This design was run with modified .lib files in place of the original ASAP7 PDK's. Gate delays, capacitances and power were changed (see the excerpt below), so these are not the results of the original ASAP7. The PDK's .lef, .gds and wire RC files are unchanged.

==> src/rtl/spwm_capture.sv <==
// SPWM gate-signal capture: measures upper-switch on-time per leg each carrier
// period and reconstructs the normalised leg voltage in Q4.28, with shoot-through flags.
module spwm_capture #(
    parameter int                 PERIOD = 10000,
    parameter logic signed [31:0] KSCALE = 32'sd53687,
    parameter int                 CW     = 14
) (
    input  logic               clk,
    input  logic               res,
    input  logic               sync,
    input  logic               Sau,
    input  logic               Sal,
    input  logic               Sbu,
    input  logic               Sbl,
    input  logic               Scu,
    input  logic               Scl,
    output logic signed [31:0] va,
    output logic signed [31:0] vb,
    output logic signed [31:0] vc,
    output logic               valid,
    output logic [2:0]         fault
);

    localparam logic [CW-1:0]     LAST = CW'(PERIOD - 1);
    localparam logic [31:0]       KU   = KSCALE;
    localparam logic signed [31:0] VMAX = 32'sh1000_0000;
    localparam logic signed [31:0] VMIN = 32'shF000_0000;

    logic [5:0]         w_gate;
    logic [2:0]         w_up;
    logic [2:0]         w_lo;
    logic               w_end;
    logic signed [31:0] w_v [3];

    logic [5:0]         r_s1;
    logic [5:0]         r_s2;
    logic [CW-1:0]      r_wcnt;
    logic [CW-1:0]      r_h   [3];
    logic [CW-1:0]      r_cap [3];
    logic               r_cap_v;
    logic signed [31:0] r_v   [3];
    logic               r_valid;
    logic [2:0]         r_fault;

    assign w_gate = {Scl, Scu, Sbl, Sbu, Sal, Sau};
    assign w_up   = {r_s2[4], r_s2[2], r_s2[0]};
    assign w_lo   = {r_s2[5], r_s2[3], r_s2[1]};
    assign w_end  = (r_wcnt == LAST);

    function automatic logic signed [31:0] conv(input logic [CW-1:0] cap);
        logic [31:0]        prod;
        logic signed [31:0] v;
        prod = 32'(cap) * KU;
        v    = $signed(prod - 32'h1000_0000);
        if (v > VMAX)
            return VMAX;
        else if (v < VMIN)
            return VMIN;
        return v;
    endfunction

    always_comb begin
        for (int i = 0; i < 3; i++)
            w_v[i] = conv(r_cap[i]);
    end

    always_ff @(posedge clk or negedge res) begin
        if (!res) begin
            r_s1    <= '0;
            r_s2    <= '0;
            r_wcnt  <= '0;
            r_cap_v <= 1'b0;
            r_valid <= 1'b0;
            r_fault <= '0;
            for (int i = 0; i < 3; i++) begin
                r_h[i]   <= '0;
                r_cap[i] <= '0;
                r_v[i]   <= '0;
            end
        end else begin
            r_s1    <= w_gate;
            r_s2    <= r_s1;
            r_fault <= r_fault | (w_up & w_lo);
            r_cap_v <= w_end;
            r_valid <= r_cap_v;
            // a sync landing on the last cycle still closes the window normally
            if (w_end || sync)
                r_wcnt <= '0;
            else
                r_wcnt <= r_wcnt + CW'(1);
            for (int i = 0; i < 3; i++) begin
                if (w_end) begin
                    r_cap[i] <= r_h[i] + CW'(w_up[i]);
                    r_h[i]   <= '0;
                end else if (sync) begin
                    r_h[i] <= '0;
                end else begin
                    r_h[i] <= r_h[i] + CW'(w_up[i]);
                end
                if (r_cap_v)
                    r_v[i] <= w_v[i];
            end
        end
    end

    assign va    = r_v[0];
    assign vb    = r_v[1];
    assign vc    = r_v[2];
    assign valid = r_valid;
    assign fault = r_fault;

endmodule

==> config.mk <==
export PLATFORM = asap7
export DESIGN_NAME = spwm_capture
export DESIGN_NICKNAME = d
export VERILOG_FILES = /design/src/rtl/spwm_capture.sv
export SDC_FILE = /design/constraint.sdc
export NUM_CORES = 1
export LEC_CHECK = 0
export BUFFER_PORTS_ARGS = -buffer_cell BUFx2_ASAP7_75t_R
export CAP_MARGIN = 10
export CORE_AREA = 1 1 39.1 39.3
export CORNER = TC
export CTS_CLUSTER_DIAMETER = 8
export CTS_CLUSTER_SIZE = 20
export DETAILED_ROUTE_END_ITERATION = 8
export DIE_AREA = 0 0 40.1 40.3
export GPL_ROUTABILITY_DRIVEN = 0
export HOLD_SLACK_MARGIN = 10.0
export SLEW_MARGIN = 10
export SYNTH_ARGS = -nofsm -noshare
export SYNTH_HDL_FRONTEND = slang
export SYNTH_SLANG_ARGS = --single-unit
export TC_NLDM_LIB_FILES = /design/modified/asap7sc7p5t_AO_RVT_TT_nldm_211120.lib /design/modified/asap7sc7p5t_INVBUF_RVT_TT_nldm_220122.lib /design/modified/asap7sc7p5t_OA_RVT_TT_nldm_211120.lib /design/modified/asap7sc7p5t_SIMPLE_RVT_TT_nldm_211120.lib /design/modified/asap7sc7p5t_SEQ_RVT_TT_nldm_220123.lib
==> constraint.sdc <==
# times in ps, capacitances in fF
create_clock -name clk -period 1020 [get_ports clk]
set_input_delay 153 -clock clk [delete_from_list [all_inputs] [get_ports clk]]
set_output_delay 153 -clock clk [all_outputs]
set_load 2 [all_outputs]
==> asap7_excerpts/config.mk <==
# Excerpt of asap7/config.mk
# The design's config.mk overrides what is set with ?=.
export DONT_USE_CELLS          = *x1p*_ASAP7* *xp*_ASAP7*
export DONT_USE_CELLS          += SDF* ICG*
export PLACE_DENSITY ?= 0.60
export MIN_ROUTING_LAYER       ?= M2
export MIN_CLK_ROUTING_LAYER   ?= M4
export MAX_ROUTING_LAYER       ?= M7
==> asap7_excerpts/tech.lef <==
# Excerpt of asap7/lef/asap7_tech_1x_201209.lef
LAYER M1
  TYPE ROUTING ;
  DIRECTION VERTICAL ;
  PITCH 0.036 ;
  WIDTH 0.018 ;
END M1
LAYER M2
  TYPE ROUTING ;
  DIRECTION HORIZONTAL ;
  WIDTH 0.018 ;
  PITCH 0.045 0.036 ;
END M2
LAYER M3
  TYPE ROUTING ;
  DIRECTION VERTICAL ;
  PITCH 0.036 ;
  WIDTH 0.018 ;
END M3
LAYER M4
  TYPE ROUTING ;
  DIRECTION HORIZONTAL ;
  PITCH 0.048 ;
  WIDTH 0.024 ;
END M4
LAYER M5
  TYPE ROUTING ;
  DIRECTION VERTICAL ;
  PITCH 0.048 ;
  WIDTH 0.024 ;
END M5
LAYER M6
  TYPE ROUTING ;
  DIRECTION HORIZONTAL ;
  PITCH 0.064 ;
  WIDTH 0.032 ;
END M6
LAYER M7
  TYPE ROUTING ;
  DIRECTION VERTICAL ;
  PITCH 0.064 ;
  WIDTH 0.032 ;
  TYPE ROUTING ;
  DIRECTION VERTICAL ;
END M7
# Excerpt of asap7/lef/asap7sc7p5t_28_R_1x_220121a.lef
SITE asap7sc7p5t
  CLASS CORE ;
  SIZE 0.054 BY 0.270 ;
END asap7sc7p5t
==> asap7_excerpts/setRC.tcl <==
# Excerpt of asap7/setRC.tcl
# Resistance in kohm and capacitance in fF, per um of wire. Final timing uses extracted values instead.
set_layer_rc -layer M2 -resistance 4.62311E-02 -capacitance 1.84542E-01
set_layer_rc -layer M3 -resistance 3.63251E-02 -capacitance 1.53955E-01
set_layer_rc -layer M4 -resistance 2.03083E-02 -capacitance 1.89434E-01
set_layer_rc -layer M5 -resistance 1.93005E-02 -capacitance 1.71593E-01
set_layer_rc -layer M6 -resistance 1.18619E-02 -capacitance 1.76146E-01
set_layer_rc -layer M7 -resistance 1.25311E-02 -capacitance 1.47030E-01
set_wire_rc -signal -resistance 3.23151E-02 -capacitance 1.73323E-01
set_wire_rc -clock -resistance 5.13971E-02 -capacitance 1.44549E-01
==> asap7_excerpts/modified/cells.lib <==
/* Modified .lib (not the original ASAP7 values) */
/* Excerpt of the modified library that the flow read. Cells: for some kinds of gate, the type with
   the most instances after synthesis of run 1. It also covers part of the worst setup path after
   layout of run 1. Delay tables are given for some arcs of that path, cut to the rows and columns
   near its slews and loads. Where several tables fit an arc's edges, the slowest sets its delay;
   tables that set no delay on this path are left out. The other tables are samples, cut to their
   first index points. All files have the units and conditions of the first. Other cells, attributes
   and tables are omitted. */
/* /design/modified/asap7sc7p5t_AO_RVT_TT_nldm_211120.lib (modified) */
library (asap7sc7p5t_AO_RVT_TT_nldm_211120) {
  delay_model : table_lookup;
  capacitive_load_unit (1,ff);
  leakage_power_unit : "1pW";
  time_unit : "1ps";
  voltage_unit : "1V";
  nom_voltage : 0.7;
  lu_table_template (delay_template_7x7_x1) {
    variable_1 : input_net_transition;
    variable_2 : total_output_net_capacitance;
  }
  cell (AO21x1_ASAP7_75t_R) {
    area : 0.08748;
    leakage_power () {
      value : 84.9331;
    }
    pin (Y) {
      direction : output;
      function : "(A1 * A2) + (B)";
    }
    pin (A1) {
      direction : input;
      capacitance : 0.44482;
    }
    pin (A2) {
      direction : input;
      capacitance : 0.456016;
    }
    pin (B) {
      direction : input;
      capacitance : 0.45659;
    }
  }
  cell (AO32x1_ASAP7_75t_R) {
    area : 0.11664;
    pin (Y) {
      direction : output;
      function : "(A1 * A2 * A3) + (B1 * B2)";
      timing () {
        related_pin : "A3";
        timing_sense : positive_unate;
        timing_type : combinational;
        when : "(A1 * A2 * B1 * !B2)";
        cell_rise (delay_template_7x7_x1) {
          index_1 ("5, 10");
          index_2 ("1.44, 2.88");
          values ( \
            "19.2846, 23.9584", \
            "20.0147, 24.6887" \
          );
        }
      }
    }
    pin (A1) {
      direction : input;
      capacitance : 0.401919;
    }
    pin (A2) {
      direction : input;
      capacitance : 0.333498;
    }
    pin (A3) {
      direction : input;
      capacitance : 0.372262;
    }
    pin (B1) {
      direction : input;
      capacitance : 0.354441;
    }
    pin (B2) {
      direction : input;
      capacitance : 0.320906;
    }
  }
}
/* /design/modified/asap7sc7p5t_INVBUF_RVT_TT_nldm_220122.lib (modified) */
library (asap7sc7p5t_INVBUF_RVT_TT_nldm_211120) {
  lu_table_template (delay_template_7x7_x1) {
    variable_1 : input_net_transition;
    variable_2 : total_output_net_capacitance;
  }
  cell (BUFx2_ASAP7_75t_R) {
    area : 0.0729;
    leakage_power () {
      value : 94.1339;
    }
    pin (Y) {
      direction : output;
      function : "A";
      timing () {
        related_pin : "A";
        timing_sense : positive_unate;
        timing_type : combinational;
        cell_rise (delay_template_7x7_x1) {
          index_1 ("5, 10, 20");
          index_2 ("1.44, 2.88");
          values ( \
            "16.4535, 19.6749", \
            "18.1807, 21.3344", \
            "21.3194, 24.4944" \
          );
        }
      }
    }
    pin (A) {
      direction : input;
      capacitance : 0.491537;
    }
  }
  cell (INVx1_ASAP7_75t_R) {
    area : 0.04374;
    leakage_power () {
      value : 24.0446;
    }
    pin (Y) {
      direction : output;
      function : "!A";
      timing () {
        related_pin : "A";
        timing_sense : negative_unate;
        timing_type : combinational;
        cell_rise (delay_template_7x7_x1) {
          index_1 ("5, 10, 20");
          index_2 ("0.72, 1.44");
          values ( \
            "6.42365, 9.15236", \
            "8.0904, 10.8028", \
            "10.7817, 14.1998" \
          );
        }
      }
    }
    pin (A) {
      direction : input;
      capacitance : 0.495942;
    }
  }
}
/* /design/modified/asap7sc7p5t_OA_RVT_TT_nldm_211120.lib (modified) */
library (asap7sc7p5t_OA_RVT_TT_nldm_211120) {
  lu_table_template (delay_template_7x7_x1) {
    variable_1 : input_net_transition;
    variable_2 : total_output_net_capacitance;
  }
  cell (OA21x2_ASAP7_75t_R) {
    area : 0.10206;
    leakage_power () {
      value : 76.4635;
    }
    pin (Y) {
      direction : output;
      function : "(A1 * B) + (A2 * B)";
      timing () {
        related_pin : "A1";
        timing_sense : positive_unate;
        timing_type : combinational;
        cell_rise (delay_template_7x7_x1) {
          index_1 ("5, 10");
          index_2 ("1.44, 2.88, 5.76");
          values ( \
            "20.8246, 24.4656, 30.7851", \
            "22.3261, 25.9646, 32.2764" \
          );
        }
      }
    }
    pin (A1) {
      direction : input;
      capacitance : 0.416013;
    }
    pin (A2) {
      direction : input;
      capacitance : 0.438668;
    }
    pin (B) {
      direction : input;
      capacitance : 0.42949;
    }
  }
}
/* /design/modified/asap7sc7p5t_SIMPLE_RVT_TT_nldm_211120.lib (modified) */
library (asap7sc7p5t_SIMPLE_RVT_TT_nldm_211120) {
  lu_table_template (delay_template_7x7_x1) {
    variable_1 : input_net_transition;
    variable_2 : total_output_net_capacitance;
  }
  power_lut_template (power_template_7x7_x1) {
    variable_1 : input_transition_time;
    variable_2 : total_output_net_capacitance;
  }
  cell (AND2x2_ASAP7_75t_R) {
    area : 0.08748;
    leakage_power () {
      value : 101.854;
    }
    pin (Y) {
      direction : output;
      function : "(A * B)";
    }
    pin (A) {
      direction : input;
      capacitance : 0.391494;
    }
    pin (B) {
      direction : input;
      capacitance : 0.426321;
    }
  }
  cell (AND4x1_ASAP7_75t_R) {
    area : 0.10206;
    pin (Y) {
      direction : output;
      function : "(A * B * C * D)";
      timing () {
        related_pin : "C";
        timing_sense : positive_unate;
        timing_type : combinational;
        cell_rise (delay_template_7x7_x1) {
          index_1 ("5, 10, 20");
          index_2 ("0.72, 1.44");
          values ( \
            "24.7543, 28.2917", \
            "25.6267, 29.1534", \
            "27.177, 30.7016" \
          );
        }
      }
    }
    pin (A) {
      direction : input;
      capacitance : 0.481642;
    }
    pin (B) {
      direction : input;
      capacitance : 0.447542;
    }
    pin (C) {
      direction : input;
      capacitance : 0.444936;
    }
    pin (D) {
      direction : input;
      capacitance : 0.459901;
    }
  }
  cell (FAx1_ASAP7_75t_R) {
    area : 0.20412;
    leakage_power () {
      value : 93.3632;
    }
    pin (CON) {
      direction : output;
      function : "(!A * !B) + (!A * !CI) + (!B * !CI)";
      timing () {
        related_pin : "B";
        timing_sense : negative_unate;
        timing_type : combinational;
        when : "(!A * CI)";
        cell_rise (delay_template_7x7_x1) {
          index_1 ("10, 20, 40");
          index_2 ("0.72, 1.44, 2.88, 5.76");
          values ( \
            "16.5242, 20.8983, 29.4638, 46.3219", \
            "18.8784, 23.2936, 31.8642, 48.8075", \
            "23.5477, 28.0417, 36.6134, 53.5965" \
          );
        }
      }
      internal_power () {
        related_pin : "CI";
        when : "(!A * B)";
        rise_power (power_template_7x7_x1) {
          index_1 ("5, 10");
          index_2 ("0.72, 1.44");
          values ( \
            "0.214872, 0.215707", \
            "0.213352, 0.214087" \
          );
        }
      }
    }
    pin (SN) {
      direction : output;
      function : "(A * B * !CI) + (A * !B * CI) + (!A * B * CI) + (!A * !B * !CI)";
    }
    pin (A) {
      direction : input;
      capacitance : 1.69907;
    }
    pin (B) {
      direction : input;
      capacitance : 1.85694;
    }
    pin (CI) {
      direction : input;
      capacitance : 1.38985;
    }
  }
  cell (NAND2x1_ASAP7_75t_R) {
    area : 0.08748;
    leakage_power () {
      value : 72.9884;
    }
    pin (Y) {
      direction : output;
      function : "(!A) + (!B)";
      timing () {
        related_pin : "A";
        timing_sense : negative_unate;
        timing_type : combinational;
        cell_rise (delay_template_7x7_x1) {
          index_1 ("20, 40");
          index_2 ("0.72, 1.44, 2.88");
          values ( \
            "15.5932, 18.567, 24.3422", \
            "21.1182, 25.0671, 31.8237" \
          );
        }
      }
    }
    pin (A) {
      direction : input;
      capacitance : 0.722834;
    }
    pin (B) {
      direction : input;
      capacitance : 0.722942;
    }
  }
  cell (NOR2x1_ASAP7_75t_R) {
    area : 0.08748;
    leakage_power () {
      value : 68.1121;
    }
    pin (Y) {
      direction : output;
      function : "(!A * !B)";
      timing () {
        related_pin : "B";
        timing_sense : negative_unate;
        timing_type : combinational;
        cell_fall (delay_template_7x7_x1) {
          index_1 ("20, 40");
          index_2 ("1.44, 2.88");
          values ( \
            "12.0156, 16.0923", \
            "15.8553, 21.2255" \
          );
        }
      }
    }
    pin (A) {
      direction : input;
      capacitance : 0.951292;
    }
    pin (B) {
      direction : input;
      capacitance : 0.966321;
    }
  }
  cell (OR2x2_ASAP7_75t_R) {
    area : 0.08748;
    pin (Y) {
      direction : output;
      function : "(A) + (B)";
      timing () {
        related_pin : "B";
        timing_sense : positive_unate;
        timing_type : combinational;
        cell_rise (delay_template_7x7_x1) {
          index_1 ("10, 20");
          index_2 ("1.44, 2.88");
          values ( \
            "26.0441, 30.6413", \
            "30.5, 34.9762" \
          );
        }
      }
    }
    pin (A) {
      direction : input;
      capacitance : 0.405374;
    }
    pin (B) {
      direction : input;
      capacitance : 0.416611;
    }
  }
  cell (OR3x1_ASAP7_75t_R) {
    area : 0.08748;
    leakage_power () {
      value : 43.4661;
    }
    pin (Y) {
      direction : output;
      function : "(A) + (B) + (C)";
    }
    pin (A) {
      direction : input;
      capacitance : 0.473207;
    }
    pin (B) {
      direction : input;
      capacitance : 0.44245;
    }
    pin (C) {
      direction : input;
      capacitance : 0.442678;
    }
  }
  cell (TIEHIx1_ASAP7_75t_R) {
    area : 0.04374;
    leakage_power () {
      value : 0.771613;
    }
    pin (H) {
      direction : output;
      function : "1";
    }
  }
  cell (XNOR2x2_ASAP7_75t_R) {
    area : 0.16038;
    leakage_power () {
      value : 141.922;
    }
    pin (Y) {
      direction : output;
      function : "(A * B) + (!A * !B)";
      internal_power () {
        related_pin : "B";
        when : "!A";
        rise_power (power_template_7x7_x1) {
          index_1 ("5, 10");
          index_2 ("1.44, 2.88, 5.76");
          values ( \
            "0.421134, 0.427875, 0.434499", \
            "0.41773, 0.424191, 0.430572" \
          );
        }
      }
    }
    pin (A) {
      direction : input;
      capacitance : 0.87539;
    }
    pin (B) {
      direction : input;
      capacitance : 0.846313;
    }
  }
  cell (XOR2x2_ASAP7_75t_R) {
    area : 0.16038;
    pin (Y) {
      direction : output;
      function : "(A * !B) + (!A * B)";
      timing () {
        related_pin : "B";
        timing_sense : negative_unate;
        timing_type : combinational;
        when : "A";
        cell_rise (delay_template_7x7_x1) {
          index_1 ("80, 160, 320");
          index_2 ("1.44, 2.88");
          values ( \
            "45.2414, 48.537", \
            "55.6332, 58.9516", \
            "70.6524, 73.9651" \
          );
        }
      }
    }
    pin (A) {
      direction : input;
      capacitance : 0.828753;
    }
    pin (B) {
      direction : input;
      capacitance : 0.874828;
    }
  }
}
/* /design/modified/asap7sc7p5t_SEQ_RVT_TT_nldm_220123.lib (modified) */
library (asap7sc7p5t_SEQ_RVT_TT_nldm_220123) {
  lu_table_template (delay_template_7x7) {
    variable_1 : input_net_transition;
    variable_2 : total_output_net_capacitance;
  }
  power_lut_template (passive_power_template_7x1) {
    variable_1 : input_transition_time;
  }
  cell (DFFASRHQNx1_ASAP7_75t_R) {
    area : 0.37908;
    leakage_power () {
      value : 245.272;
    }
    pin (QN) {
      direction : output;
      function : "IQN";
      timing () {
        related_pin : "CLK";
        timing_sense : non_unate;
        timing_type : rising_edge;
        cell_fall (delay_template_7x7) {
          index_1 ("10, 20");
          index_2 ("11.52, 23.04");
          values ( \
            "106.074, 145.622", \
            "109.506, 149.056" \
          );
        }
      }
    }
    pin (CLK) {
      direction : input;
      capacitance : 0.421238;
      internal_power () {
        when : "(!D * !RESETN * !SETN * !QN)";
        rise_power (passive_power_template_7x1) {
          index_1 ("5, 10, 20");
          values ( \
            "0.19759, 0.19544, 0.191829" \
          );
        }
      }
    }
    pin (D) {
      direction : input;
      capacitance : 0.511128;
    }
    pin (RESETN) {
      direction : input;
      capacitance : 0.673209;
    }
    pin (SETN) {
      direction : input;
      capacitance : 0.9823;
    }
    ff (IQN,IQNN) {
      clear : "!SETN";
      clocked_on : "CLK";
      next_state : "!D";
      preset : "!RESETN";
    }
  }
}
# results with the modified .lib
# Word level (Yosys, flattened, before mapping)
# Index checks and enable logic that the tools add are counted.
# op_classes
bitwise,2
n_eq_ne,1
mux,22
reduce_logical,1
mul,3
n_lt_le_gt_ge,6
addsub,7
# op_table
operator,count
$mux W32,9
$mux W14,7
$gt A31 B30 Y1 const B,3
$lt A31 B29 Y1 const B,3
$sub A30 B29 Y31 const B,3
$mul A14 B16 Y30 const B,3
$add A14 B1 Y14,3
$add A14 B1 Y14 const B,1
$eq A14 B14 Y1 const B,1
$mux W1,6
$and A3 B3 Y3,1
$or A3 B3 Y3,1
$logic_or A1 B1 Y1,1
# word_totals
ff_bits,211
output_inout_bits,100

# Depth between registers and ports, before layout
# Gate-level depths: netlist of run 1.
# depth
depth_word,6
depth_mapped,29
ltp_nobuf,25

# Least setup slack after synthesis of run 1
# OpenSTA, ideal clock, no wires.
# synth_path
path_kind,flip-flop to flip-flop
from,register r_cap[10] (netlist bit)
to,register r_v (netlist bit vc[15])
t_arrival_ps,894.3
stages_incl_launch_ff,27
slack_ps,102.1
cell_sequence,DFFASRHQNx1 -> BUFx2 -> BUFx2 -> XOR2x2 -> AO21x1 -> OA211x2 -> BUFx2 -> FAx1 -> INVx1 -> FAx1 -> INVx1 -> FAx1 -> INVx1 -> FAx1 -> BUFx2 -> NOR2x1 -> OA21x2 -> OR2x2 -> AO21x1 -> AO32x1 -> XNOR2x2 -> OR5x1 -> OR5x1 -> OR5x1 -> OR5x1 -> OR5x1 -> NAND2x1
# synth_via
elab_chain_len,6
word_cells_on_any_way,8
cone_classes,add/sub: 1; mul: 1; order compare: 2; mux: 4
# synth_lines
element,line,source
start: declaration,39,logic [CW-1:0] r_cap [3];
start signal: indexed assignment,93,r_cap[i] <= r_h[i] + CW'(w_up[i]);
$mul A14 B16 Y30 *,53,prod = 32'(cap) * KU;
$sub A30 B29 Y31 *,54,v = $signed(prod - 32'h1000_0000);
$lt A31 B29 Y1,57,else if (v < VMIN)
$mux W1,57,
$mux W1,55,if (v > VMAX)
$mux W32 *,59,return v;
end signal: indexed assignment,101,r_v[i] <= w_v[i];
end: declaration,41,logic signed [31:0] r_v [3];
# Mark *: on every way between the ends. The rest lies on a longest branch, timed or not.
# A chain may end at the register's enable or synchronous reset.

# Worst setup path in the final report of run 1
# layout_path
from,register r_cap[6] (netlist bit)
to,register r_v (netlist bit vc[15])
# The elaborated chain is that of the path after synthesis.

# Use of the excerpt's cells after synthesis of run 1
# synth_cells_by_type
cell,count,area_um2
INVx1,425,18.590
XNOR2x2,275,44.104
BUFx2,248,18.079
DFFASRHQNx1,205,77.711
AO21x1,186,16.271
AND2x2,176,15.396
FAx1,169,34.496
NOR2x1,168,14.697
XOR2x2,126,20.208
OR3x1,118,10.323
OA21x2,107,10.920
NAND2x1,103,9.010
OR2x2,102,8.923
AO32x1,69,8.048
AND4x1,22,2.245
TIEHIx1,1,0.044
types not in the excerpt (28),536,65.945
all cells,3036,375.012

# Cell delays on the worst setup path of the routed design of run 1
# Extracted parasitics: loads include the wires, and delays are computed at the effective capacitance, not at the whole load.
# layout_launch
path_kind,flip-flop to flip-flop
launch_clock_arrival_ps,98.2
# layout_arcs
cell,arc,edges,input_wire_delay_ps,input_slew_ps,load_fF,arc_delay_ps,t_out_ps
DFFASRHQNx1,CLK->QN,rise->fall,0.0,12.8,12.32,108.9,207.2
OR2x2,B->Y,fall->fall,1.9,104.5,4.40,69.1,278.2
NOR2x1,B->Y,fall->rise,0.2,32.2,3.96,23.9,302.3
NOR2x1,B->Y,rise->fall,0.4,34.6,1.58,15.2,318.0
XNOR2x2,B->Y,fall->rise,0.2,16.0,0.94,26.4,344.6
XNOR2x2,B->Y,rise->fall,0.1,10.7,1.98,32.3,376.9
FAx1,B->CON,fall->rise,0.2,12.2,2.22,26.0,403.1
FAx1,CON->SN,rise->fall,0.0,44.3,1.79,19.4,422.5
FAx1,A->SN,fall->fall,0.1,43.1,4.66,90.4,513.0
XOR2x2,B->Y,fall->rise,0.2,104.0,1.09,47.5,560.8
AND4x1,C->Y,rise->rise,0.1,11.2,0.58,25.1,585.9
AO221x1,C->Y,rise->rise,0.1,12.2,1.63,17.5,603.5
OR2x2,B->Y,rise->rise,0.1,15.4,0.42,25.2,628.8
AO32x1,A3->Y,rise->rise,0.0,9.1,1.70,20.6,649.5
XNOR2x2,B->Y,rise->fall,0.3,17.1,1.14,31.9,681.6
OR5x1,C->Y,fall->fall,0.1,9.4,0.58,57.4,739.1
OR5x1,D->Y,fall->fall,0.0,19.8,0.65,62.9,802.1
OR5x1,C->Y,fall->fall,0.1,20.3,0.44,59.1,861.3
OR5x1,E->Y,fall->fall,0.0,18.3,1.08,67.0,928.3
OR5x1,E->Y,fall->fall,0.1,24.9,0.75,65.6,994.1
NAND2x1,A->Y,fall->rise,0.1,21.4,0.56,15.3,1009.4
# layout_path_end
t_arrival_ps,1009.5
t_required_ps,1097.7
slack_ps,88.2

# results with the modified .lib
==> results.md, run 1 <==
- The run finished with clean final reports.
- For this run, design rule violations remaining after detail routing come to 0.
- Across the routed clock network, the largest skew measured is between 10 and 15 ps.
- The final global-route overflow total is 0.
- The worst min-delay path startpoint is r_s1[2].
- The count of filler cells inserted in the layout is between 6000 and 7000.
- The layout overhead on the synthesized area is 7.88%.
- Before CTS, the worst setup slack after placement is a little under 90 ps.
- At the pin with the least slew margin, the transition time is about 210 ps.
- Setup repair after global routing left no endpoint under its margin.
- Walking the worst path, the cells encountered are OR2x2, NOR2x1, NOR2x1, XNOR2x2, XNOR2x2, FAx1, FAx1, XOR2x2, AND4x1, AO221x1, OR2x2, AO32x1, XNOR2x2, OR5x1, OR5x1, OR5x1, OR5x1, OR5x1, NAND2x1.
- In this run the tightest slew margin relative to its limit is 0.354.
- The clock passes through at most 3 buffers.
- Once detailed placement completed, the half-perimeter wirelength came to around 6200 um.
- The proportion of netlist area held by the largest area contributor is 0.207.
- The number of buffers created by CTS is 29.
- Along the worst hold path, the cell count comes to 1.
- The minimum setup slack in the final design is 88.2 ps.
- The worst setup path is captured at a flip-flop.
- In the global route stage, overall resource usage came out at 0.0577.
- After clock tree synthesis, the clock-pin slew on the worst setup and hold paths is around 13 ps.
- The gate count after technology mapping is between 3000 and 4000.
- The number of antenna diodes in the final layout is 0.
- The die is around 40 um tall.
- In the finished design, the share of the clock period the worst path needs comes to 0.913.
- After routing, the total negative slack on setup checks comes to 0 ps.
- On the critical path the largest part of the delay comes from simple AND/OR/NAND/NOR gates.
- The path class of the tightest hold or removal check is reg2reg.
- The synthesized design contains 205 register bits.
- A synthesized cell averages around 0.12 um^2.
- The number of search-and-repair iterations in the first detailed-routing pass is 4.
- The full die area is roughly 1600 um^2.
- The number of DRC markers after the initial detailed-route iteration is 693.
- The post-synthesis sequential area ratio is 0.207.
- Dividing total power by cell area gives a power density of approximately 1100 nW/um^2.
- The required time of the critical path is approximately 1100 ps.
- Using the TritonRoute via totals, the vias-per-cell ratio works out to 7.27.
- The number of buffer and inverter instances along the worst setup path is 0.
- By area the synthesized netlist is led by DFFASRHQNx1_ASAP7_75t_R (21%), XNOR2x2_ASAP7_75t_R (12%), FAx1_ASAP7_75t_R (9.2%).
- Pin placement for this block handled 109 I/O pins.
- The floorplan core area is between 1000 and 1500 um^2.
- In this run the worst setup path begins at r_cap[6].
- CTS built an H-tree with a depth of 1.
- The worst register-to-register path begins at r_cap[6].
- The global-route wire length before repair is roughly 12000 um.
- The count of vias placed by the detailed router is 25800.
- In this run the cell area of the synthesized design comes to 375 um^2.
- The number of global-route vias before repair is around 24000.
- The number of pins exceeding their max-slew limit in the final report is 0.
- The final critical delay including setup and external delays is a little over 900 ps.
- DFFASRHQNx1_ASAP7_75t_R takes more of the synthesized area than any other cell.
- The clock latency on the worst-skew pair is roughly 98 ps.
- STA puts the critical path data arrival time at between 1000 and 1500 ps.
- The slowest stage of the critical path is the DFFASRHQNx1_ASAP7_75t_R cell.
- After detailed routing, the average wire length per cell comes to 2.22 um.
- Clock tree synthesis found a total of about 200 sinks.
- The total number of yosys warnings is 1.
- The count of buffers added on input and output ports is about 110.
- Based on the critical path, the design can be clocked at up to ~1.1 GHz.
- The number of setup buffers added after CTS is 0.
- The number of cells on the worst reg-to-reg path is 19.
- The maximum fanout count along the critical path is 15.
- The worst-case IR drop observed on VDD is between 1.5 and 2 mV.
- Clock tree synthesis selected as its root buffer the cell BUFx8_ASAP7_75t_R.
- For this run, the slowest stage of the critical path takes 109 ps.
- The clock tree from TritonCTS is done.
- The number of placement rows is between 100 and 150.
- The depth of the critical timing path with buffers and inverters included is 19.
- The number of different library cells in the post-synthesis netlist is between 40 and 50.
- The kind of start point of the critical path is a flip-flop.
- The number of resized instances in the post-cts repair step is 0.
- Of all flip-flops after synthesis, the portion carrying an async set or reset was 1.00.
- The width of the die is between 40 and 50 um.
- Once detail routing completed, the nets flagged for antenna violations numbered 0.
- The cell repeated most along the worst path is OR5x1_ASAP7_75t_R.
- The final layout contains 3349 nets.
- Entering global routing, the biggest net connects approximately 80 pins.
- Yosys instantiated no cell more often than INVx1_ASAP7_75t_R.
- The start-to-end type of the worst setup path is reg2reg.
- Summed over all layers, the routed wires come to a little under 8000 um.
- For this configuration, the core starts out at a cell density of 0.259.
- Sorting the synthesized cells by how often they occur yields INVx1_ASAP7_75t_R (425), XNOR2x2_ASAP7_75t_R (275), BUFx2_ASAP7_75t_R (248), DFFASRHQNx1_ASAP7_75t_R (205), AO21x1_ASAP7_75t_R (186).
- Setup violations remaining at the end of the flow were counted as 0.
- The analysis attributes to cell leakage a power of between 200 and 250 nW.
- The count of hold-fix buffers inserted at cts is 0.
- The dominant synthesized flop cell is DFFASRHQNx1_ASAP7_75t_R.
- The total count of hold-check failures in the final report was 0.
- In the final layout, the share of cells above drive strength 1 is 0.353.
- Across the run, the number of max-cap violations was 0.
## kinds of logic (layout without fill, tap and decap cells)
family / Yosys count / count (layout) / share of synthesized area
buffers and inverters: 678 / 632 / 0.0989
and+or+nand+nor: 889 / 889 / 0.216
other: 1 / 205 / 0.000117
AOI/OAI and AO/OA: 638 / 638 / 0.195
adders and majority gates: 224 / 224 / 0.111
DFF: 205 / 205 / 0.207
xor gates and xnor gates: 401 / 401 / 0.171
## final cells by class
class                      instances  area [um^2]  area share
clock buffer                      31         9.51      0.0235
clock inverter                    23         7.16      0.0177
inverter                         428         18.8      0.0464
multi-input combinational       2152          260       0.643
sequential                       205         77.7       0.192
tap                              353         10.3      0.0254
tie                              205         8.97      0.0222
timing repair buffer             150         12.0      0.0297
## sequential cells by signal, summed over array words and instances (netlist names)
name and flops:
vc 30, r_s2 6, valid 1, r_h 42
fault 3, r_s1 6, r_cap 42, va 30
r_wcnt 14, r_cap_v 1, vb 30
## cells in the final DEF (no fill, tap or decap), types with 7 or more instances in the layout
master / instances
AO31x2_ASAP7_75t_R: 11
AOI21x1_ASAP7_75t_R: 39
FAx1_ASAP7_75t_R: 169
AO21x1_ASAP7_75t_R: 186
INVx1_ASAP7_75t_R: 425
OA211x2_ASAP7_75t_R: 48
OAI21x1_ASAP7_75t_R: 62
NOR2x1_ASAP7_75t_R: 168
AOI22x1_ASAP7_75t_R: 7
BUFx16f_ASAP7_75t_R: 29
AO221x1_ASAP7_75t_R: 24
TIEHIx1_ASAP7_75t_R: 205
AO22x1_ASAP7_75t_R: 39
AND5x1_ASAP7_75t_R: 13
MAJx2_ASAP7_75t_R: 55
OR4x1_ASAP7_75t_R: 29
NOR3x1_ASAP7_75t_R: 15
XOR2x2_ASAP7_75t_R: 126
NAND2x1_ASAP7_75t_R: 103
BUFx3_ASAP7_75t_R: 38
OR3x1_ASAP7_75t_R: 118
BUFx2_ASAP7_75t_R: 107
AND4x1_ASAP7_75t_R: 22
OR2x2_ASAP7_75t_R: 102
OA21x2_ASAP7_75t_R: 107
XNOR2x2_ASAP7_75t_R: 275
AOI211x1_ASAP7_75t_R: 22
AND2x2_ASAP7_75t_R: 176
AO32x1_ASAP7_75t_R: 69
NAND3x1_ASAP7_75t_R: 9
AND3x1_ASAP7_75t_R: 118
DFFASRHQNx1_ASAP7_75t_R: 205
OR5x1_ASAP7_75t_R: 15
## per-layer routing
layer	track usage	wire, um	up-vias
M2	0.137	3130	14900
M5	0.0104	185	0
M3	0.122	4010	1103
M7	0	0	-
M6	0	0	0
M1	-	-	9676
M4	0.0102	549	136
## stage by stage
stage	utilization	instances	hold slack, ps	power [mW]	instance area [um^2]
after floorplan	-	3240	45.7	0.113	384
after global placement	0.267	3492	45.9	0.119	388
after detailed placement	0.267	3492	46.2	0.119	388
after CTS	0.279	3546	42.3	0.470	404
after global routing	0.279	3547	42.8	0.484	405
final	0.279	3547	45.4	0.463	405
## power by group
group | internal, mW | switching, mW | leakage (nW)
Clock | 0.193 | 0.153 | 13.2
Sequential | 0.101 | 0.00126 | 25.1
Combinational | 0.00299 | 0.0118 | 209
Total | 0.297 | 0.166 | 248
## worst register-to-register path, delay by kind of cell (launching register included)
family | cells | stage delay [ps]
AND/OR/NAND/NOR | 11 | 489
XOR/XNOR | 4 | 139
adder cells (fa/ha/maj) | 2 | 136
flip-flops | 1 | 109
AO/OA/AOI/OAI | 2 | 38
## final timing paths
check	endpoint	slack (ps)
worst max-delay path	vc[15]	88
worst min-delay path	r_s2[2]	45
worst max register to register	vc[15]	88
worst min register to register	r_s2[2]	45
max in group asynchronous	vc[26]	792
min in group asynchronous	vb[12]	57
(Power assumes the default switching activity.)
==> run 2: changes to the inputs <==
Settings changed: BUFFER_PORTS_ARGS -buffer_cell BUFx2_ASAP7_75t_R to -buffer_cell BUFx4_ASAP7_75t_R, RECOVER_POWER from default to 25.
# results with the modified .lib
==> run 2 against run 1 <==
Against the previous run: worst hold slack got worse by 12 ps; fmax down 0.14%; die area did not move; sequential power about the same; global-route usage shrank 0.075 points; critical path depth did not move; worst setup slack worse by 1.3 ps; core utilization barely moved; via count fell by 0.72%; power is 9.3% lower; clock skew up 2.7 ps; cell count is essentially flat.
==> results.md, run 2 (synthesis gave the netlist of run 1 again) <==
- The run finished with clean final reports.
- The via count normalized by instance count is 7.22 (-0.64%).
- The largest net degree at the start of global routing is 69 (-12%).
- Among cell families on the critical path, the largest total delay comes from simple AND/OR/NAND/NOR gates.
- The total count of hold-check failures in the final report is 0 (unchanged).
- The share of the clock period used by the worst path came to 0.915 (+0.00128).
- The clock latency on the worst-skew pair is 100 ps (+2 ps).
- The power per cell area is 1040 nW/um^2 (-9.2%).
- The number of buffer and inverter instances along the worst setup path is 0 (unchanged).
- The maximum count of clock buffers along a single path is 3 (unchanged).
- In this run the clock root is driven by a BUFx8_ASAP7_75t_R.
- STA classifies the critical path endpoint as a flip-flop.
- The clock tree from TritonCTS is done.
- The number of pins exceeding their max-slew limit in the final report is 0 (unchanged).
- The number of placement rows came to 141 (unchanged).
- The number of clock sinks is 205 (unchanged).
- The number of ports placed on the die boundary came to 109 (unchanged).
- The placed instance count came to 3492 (unchanged).
- The number of antenna repair diodes is 0 (unchanged).
- The fmax is 1.07 GHz (-0.14%).
- In this design, the critical path's most frequently occurring cell is OR5x1_ASAP7_75t_R.
- The number of search-and-repair iterations in the first detailed-routing pass is 4 (unchanged).
- The post-CTS clock slew at the launch and capture registers of the worst setup and hold paths was 11 ps (-2 ps).
- The number of buffers inserted by port buffering came to 108 (unchanged).
- The count of hold-fix buffers inserted at cts is 0 (unchanged).
- The number of maximum-capacitance constraint violations is 0 (unchanged).
- The startpoint of the lowest-slack register-to-register path is r_cap[6].
- The end-of-flow core utilization is 0.279 (-0.000342).
- The min-delay analysis places its worst path in the category reg2reg.
- The overall track demand over capacity in global routing was 0.0569 (-0.000745).
- The number of buffers created by CTS came to 28 (-3.4%).
- The leading cell type in the layout, fill and taps excluded is INVx1_ASAP7_75t_R.
- The setup skew after layout was 13.1 ps (+2.70 ps).
- In the layout the commonest cells are INVx1_ASAP7_75t_R (425), XNOR2x2_ASAP7_75t_R (275), DFFASRHQNx1_ASAP7_75t_R (205), TIEHIx1_ASAP7_75t_R (205), AO21x1_ASAP7_75t_R (186).
- The starting density of the core is 0.259 (unchanged).
- The floorplan core area was 1450 um^2 (unchanged).
- The start-to-end type of the worst setup path is reg2reg.
- The number of levels in the clock H-tree is 1 (unchanged).
- The non-filler instance count after layout is 3544 (-0.085%).
- The highest ir drop seen on vdd was 1.37 mV (-17%).
- The maximum fanout count along the critical path is 15 (unchanged).
- The width of the die is 40.1 um (unchanged).
- The number of resized instances in the post-cts repair step is 0 (unchanged).
- The largest stage delay on the critical path is 108 ps (about the same).
- The largest registers in the layout are r_cap: 42 flops, r_h: 42 flops.
- The leakage dissipation is 252 nW (+1.8%).
- The final setup violation count is 0 (unchanged).
- The sum of internal, switching and leakage power is 420 uW (-9.3%).
- The layout overhead on the synthesized area is 7.75%.
- The number of global-route vias before repair is 23400 (-1.5%).
- The post-route DRC violation count is 0 (unchanged).
- The height of the die is 40.3 um (unchanged).
- The average detailed-routed wire length per instance is 2.19 um (-1.4%).
- The worst-case register-to-register setup slack is 87 ps (about the same).
- The aggregate routed wire length was 7770 um (-1.5%).
- The relative max-transition margin is 0.260 (-0.0944).
- The count of filler cells inserted in the layout is 6492 (+0.36%).
- The net total in the final layout was 3347 (-0.060%).
- The required time of the critical path was 1097 ps (about the same).
- The count of vias placed by the detailed router came to 25600 (-0.72%).
- The share of final-layout standard cells stronger than drive strength 1 is 0.352 (-0.000608).
- The signal on the critical path passes through OR2x2, NOR2x1, NOR2x1, XNOR2x2, XNOR2x2, FAx1, FAx1, XOR2x2, AND4x1, AO221x1, OR2x2, AO32x1, XNOR2x2, OR5x1, OR5x1, OR5x1, OR5x1, OR5x1, NAND2x1.
- The global-route wire length before repair is 12300 um (-1.0%).
- The minimum setup slack in the final design is 86.9 ps (-1.30 ps).
- The final global-route overflow total came to 0 (unchanged).
- STA classifies the critical path startpoint as a flip-flop.
- Setup repair after global routing left no endpoint under its margin.
- In this run the most critical hold path is launched from r_s1[0].
- The worst slack at placement was 87.5 ps (+0.218 ps).
- The number of DRC markers after the initial detailed-route iteration was 710 (+2.5%).
- The placed wire-length estimate is 6160 um (-0.38%).
- The final critical delay including setup and external delays is 933 ps (+1.30 ps).
- The final antenna-violating net count was 0 (unchanged).
- The number of setup buffers added after CTS was 0 (unchanged).
- The critical path data arrival time is 1010 ps (about the same).
- The full die area is 1620 um^2 (unchanged).
- The most critical setup path has its startpoint at r_cap[6].
- The setup TNS is 0 ps (unchanged).
- The slew at the pin with the worst max-slew slack is 237 ps (+30.2 ps).
- The cell at the slowest stage of the critical path is DFFASRHQNx1_ASAP7_75t_R.
-- run 2: cell types whose count changed in the layout (fill, tap and decap cells not counted), moves of 3 or more --
cell / change
INVx4_ASAP7_75t_R: +3
CKINVDCx11_ASAP7_75t_R: -4
BUFx2_ASAP7_75t_R: -102
CKINVDCx14_ASAP7_75t_R: -3
CKINVDCx6p67_ASAP7_75t_R: +3
BUFx4_ASAP7_75t_R: +107
BUFx16f_ASAP7_75t_R: -4
-- run 2: path summary, 6_finish.rpt --
kind                            to  cells past startpoint
max in group asynchronous   va[10]                      3
setup / recovery            vc[15]                     19
setup reg to reg            vc[15]                     19
hold / removal             r_s2[0]                      1
hold reg to reg            r_s2[0]                      1
min in group asynchronous    vb[3]                      1
-- run 2: area by class of cell --
| type | count | area, um^2 | area share |
|---|---|---|---|
| Multi-Input combinational cell | 2152 | 260 | 0.644 |
| Tap cell | 353 | 10.3 | 0.0255 |
| Clock inverter | 20 | 4.52 | 0.0112 |
| Clock buffer | 32 | 9.04 | 0.0224 |
| Inverter | 428 | 18.8 | 0.0464 |
| Timing Repair Buffer | 149 | 14.6 | 0.0362 |
| Tie cell | 205 | 8.97 | 0.0222 |
| Sequential cell | 205 | 77.7 | 0.192 |
-- run 2: report_power, final --
group          internal, mW  leakage, nW  switching (mW)
clock network         0.175         11.4           0.127
registers             0.101         25.1         0.00128
logic               0.00284          216          0.0116
total                 0.279          252           0.140
-- run 2: layer usage --
| layer | wire, um | global-route usage |
|---|---|---|
| M2 | 3070 | 0.136 |
| M3 | 3970 | 0.120 |
| M4 | 545 | 0.0104 |
| M5 | 178 | 0.00972 |
| M6 | 0 | 0 |
| M7 | 0 | 0 |
-- run 2: metrics by stage --
step	cell area [um^2]	hold slack, ps
6_report	404	33.5
4_1_cts	404	31.4
3_5_place_dp	391	46.1
5_1_grt	404	35.0
2_1_floorplan	384	45.7
3_3_place_gp	391	45.8
==> run 3: changes to the inputs <==
Settings changed: BUFFER_PORTS_ARGS -buffer_cell BUFx4_ASAP7_75t_R to default, DONT_BUFFER_PORTS from default to 1, PLACE_DENSITY from default to 0.48.
# results with the modified .lib
==> run 3 against run 2 <==
Against the previous run: the run now ends with capacitance limit, slew limit unresolved; wire length grew 6.8%; critical endpoint unchanged; combinational power shrank 18%; largest cell class unchanged; first-iteration DRC count fell by 17%; power is 11% higher.
==> results.md, run 3 (synthesis gave the netlist of run 1 again) <==
- The net total in the final layout was 3250 (-2.9%).
- The floorplan core area was 1450 um^2 (unchanged).
- The number of DRC markers after the initial detailed-route iteration is 590 (-17%).
- The fmax is 1.08 GHz (+0.98%).
- The count of hold-fix buffers inserted at cts was 0 (unchanged).
- The number of placement rows is 141 (unchanged).
- The number of search-and-repair iterations in the first detailed-routing pass is 4 (unchanged).
- The number of levels in the clock H-tree is 1 (unchanged).
- The leakage dissipation is 239 nW (-5.3%).
- The startpoint of the lowest-slack register-to-register path is r_cap[10].
- The highest ir drop seen on vdd is 1.77 mV (+29%).
- The post-route DRC violation count is 0 (unchanged).
- The height of the die is 40.3 um (unchanged).
- The full die area is 1620 um^2 (unchanged).
- The total count of hold-check failures in the final report is 0 (unchanged).
- The non-filler instance count after layout is 3450 (-2.7%).
- The width of the die is 40.1 um (unchanged).
- The slew at the pin with the worst max-slew slack is 619 ps (+382 ps).
- The post-CTS clock slew at the launch and capture registers of the worst setup and hold paths was 14 ps (+2 ps).
- The critical path data arrival time is 1004 ps (-6 ps).
- The setup TNS was 0 ps (unchanged).
- The starting density of the core is 0.259 (unchanged).
- The number of setup buffers added after CTS was 0 (unchanged).
- The number of global-route vias before repair came to 23100 (-1.4%).
- The worst slack at placement is 95.3 ps (+7.79 ps).
- TritonCTS built the clock tree.
- The number of buffers inserted by port buffering is 0 (-100%).
- The number of pins exceeding their max-slew limit in the final report is 120 (+120).
- The relative max-transition margin is -0.934 (-1.19).
- The number of resized instances in the post-cts repair step is 0 (unchanged).
- The largest registers in the layout are r_cap: 42 flops, r_h: 42 flops.
- The setup skew after layout is 11.4 ps (-1.73 ps).
- The number of ports placed on the die boundary was 109 (unchanged).
- The largest net degree at the start of global routing is 124 (+80%).
- The class of the most critical hold timing path is in2async.
- The required time of the critical path is 1100 ps (+3 ps).
- The via count normalized by instance count is 7.26 (+0.55%).
- The final antenna-violating net count was 0 (unchanged).
- The minimum setup slack in the final design is 96.0 ps (+9.01 ps).
- The tree is rooted in a BUFx8_ASAP7_75t_R.
- The count of vias placed by the detailed router is 25100 (-2.1%).
- The aggregate routed wire length is 8290 um (+6.8%).
- The average detailed-routed wire length per instance came to 2.40 um (+9.7%).
- The placed instance count was 3391 (-2.9%).
- The worst-case register-to-register setup slack came to 96 ps (+9 ps).
- The critical path is of the reg2reg type.
- The power per cell area is 1170 nW/um^2 (+13%).
- The number of cells on the worst reg-to-reg path was 19 (unchanged).
- The final reports fail on capacitance limit, slew limit.
- The maximum fanout count along the critical path is 18 (+3).
- The library cells used most frequently in the layout, excluding fill and tap cells, are INVx1_ASAP7_75t_R (425), XNOR2x2_ASAP7_75t_R (275), DFFASRHQNx1_ASAP7_75t_R (205), TIEHIx1_ASAP7_75t_R (205), AO21x1_ASAP7_75t_R (186).
- Setup repair after global routing left no endpoint under its margin.
- The worst setup path is launched from a flip-flop.
- The share of the clock period used by the worst path is 0.906 (-0.00884).
- The leading cell type in the layout, fill and taps excluded is INVx1_ASAP7_75t_R.
- The number of antenna repair diodes is 0 (unchanged).
- The share of final-layout standard cells stronger than drive strength 1 came to 0.333 (-0.0197).
- The maximum count of clock buffers along a single path is 3 (unchanged).
- The number of clock sinks is 205 (unchanged).
- STA classifies the critical path endpoint as a flip-flop.
- The number of maximum-capacitance constraint violations is 1 (+1).
- The global-route wire length before repair is 12900 um (+4.7%).
- The flow ran to the end, but the final reports show violations.
- The final global-route overflow total was 0 (unchanged).
- The end of the worst register-to-register path is vc[15].
- The layout overhead on the synthesized area is 5.98%.
- The overall track demand over capacity in global routing is 0.0610 (+0.00407).
- The clock latency on the worst-skew pair came to 101 ps (+2 ps).
- The worst hold margin is 30.2 ps (-3.33 ps).
- The number of buffers created by CTS came to 31 (+11%).
- The final setup violation count was 0 (unchanged).
- The placed wire-length estimate came to 6540 um (+6.2%).
- The final critical delay including setup and external delays is 924 ps (-9.01 ps).
## run 3: cell count changes in the layout (fill, tap and decap cells not counted), sizes merged
| cell | before | now |
|---|---|---|
| INV | 439 | 437 |
| BUF | 181 | 81 |
| CKINVDC | 9 | 17 |
## run 3: stage by stage
stage | utilization | instance area (um^2) | power (mW)
2_1_floorplan | - | 384 | 0.113
3_3_place_gp | 0.263 | 381 | 0.117
3_5_place_dp | 0.263 | 381 | 0.117
4_1_cts | 0.274 | 398 | 0.475
5_1_grt | 0.274 | 397 | 0.489
6_report | 0.274 | 397 | 0.466
## run 3: how the worst max path moves through the flow
stage | from | end | slack [ps]
2_1_floorplan | r_cap[10] | vc[15] | 102
3_3_place_gp | r_cap[10] | vc[15] | 108
3_5_place_dp | r_cap[13] | vc[15] | 95
4_1_cts | r_cap[10] | vc[15] | 96
5_1_grt | r_cap[10] | vc[15] | 64
6_report | r_cap[10] | vc[15] | 96
## run 3: critical path: stages (launching register included)
cell                     delay, ps
DFFASRHQNx1_ASAP7_75t_R         89
BUFx3_ASAP7_75t_R               46
INVx2_ASAP7_75t_R               27
XNOR2x2_ASAP7_75t_R             38
FAx1_ASAP7_75t_R                47
FAx1_ASAP7_75t_R                36
INVx1_ASAP7_75t_R               16
FAx1_ASAP7_75t_R                90
XOR2x2_ASAP7_75t_R              45
OR4x1_ASAP7_75t_R               55
OAI21x1_ASAP7_75t_R             14
AO21x1_ASAP7_75t_R              15
AO32x1_ASAP7_75t_R              20
XNOR2x2_ASAP7_75t_R             32
OR5x1_ASAP7_75t_R               58
OR5x1_ASAP7_75t_R               62
OR5x1_ASAP7_75t_R               59
OR5x1_ASAP7_75t_R               68
OR5x1_ASAP7_75t_R               66
NAND2x1_ASAP7_75t_R             15
## run 3: cell type report
| cell class | instances | area (um^2) |
|---|---|---|
| clock buffer | 32 | 9.83 |
| clock inverter | 26 | 7.39 |
| fill | 6588 | 1050 |
| inverter | 428 | 18.8 |
| multi-input combinational | 2152 | 260 |
| sequential | 205 | 77.7 |
| tap | 353 | 10.3 |
| tie | 205 | 8.97 |
| timing repair buffer | 49 | 4.32 |
## run 3: report_power, final
group / internal [mW] / switching [mW]
clock network: 0.199 / 0.153
registers: 0.101 / 0.00127
logic: 0.00210 / 0.00974
## run 3: layer usage
metal | global-route usage | vias to the layer above | wire length (um)
M1 | - | 9479 | -
M2 | 0.148 | 14600 | 3500
M3 | 0.126 | 794 | 4150
M4 | 0.0125 | 129 | 481
M5 | 0.00870 | 0 | 160
M6 | 0 | 0 | 0
M7 | 0 | - | 0
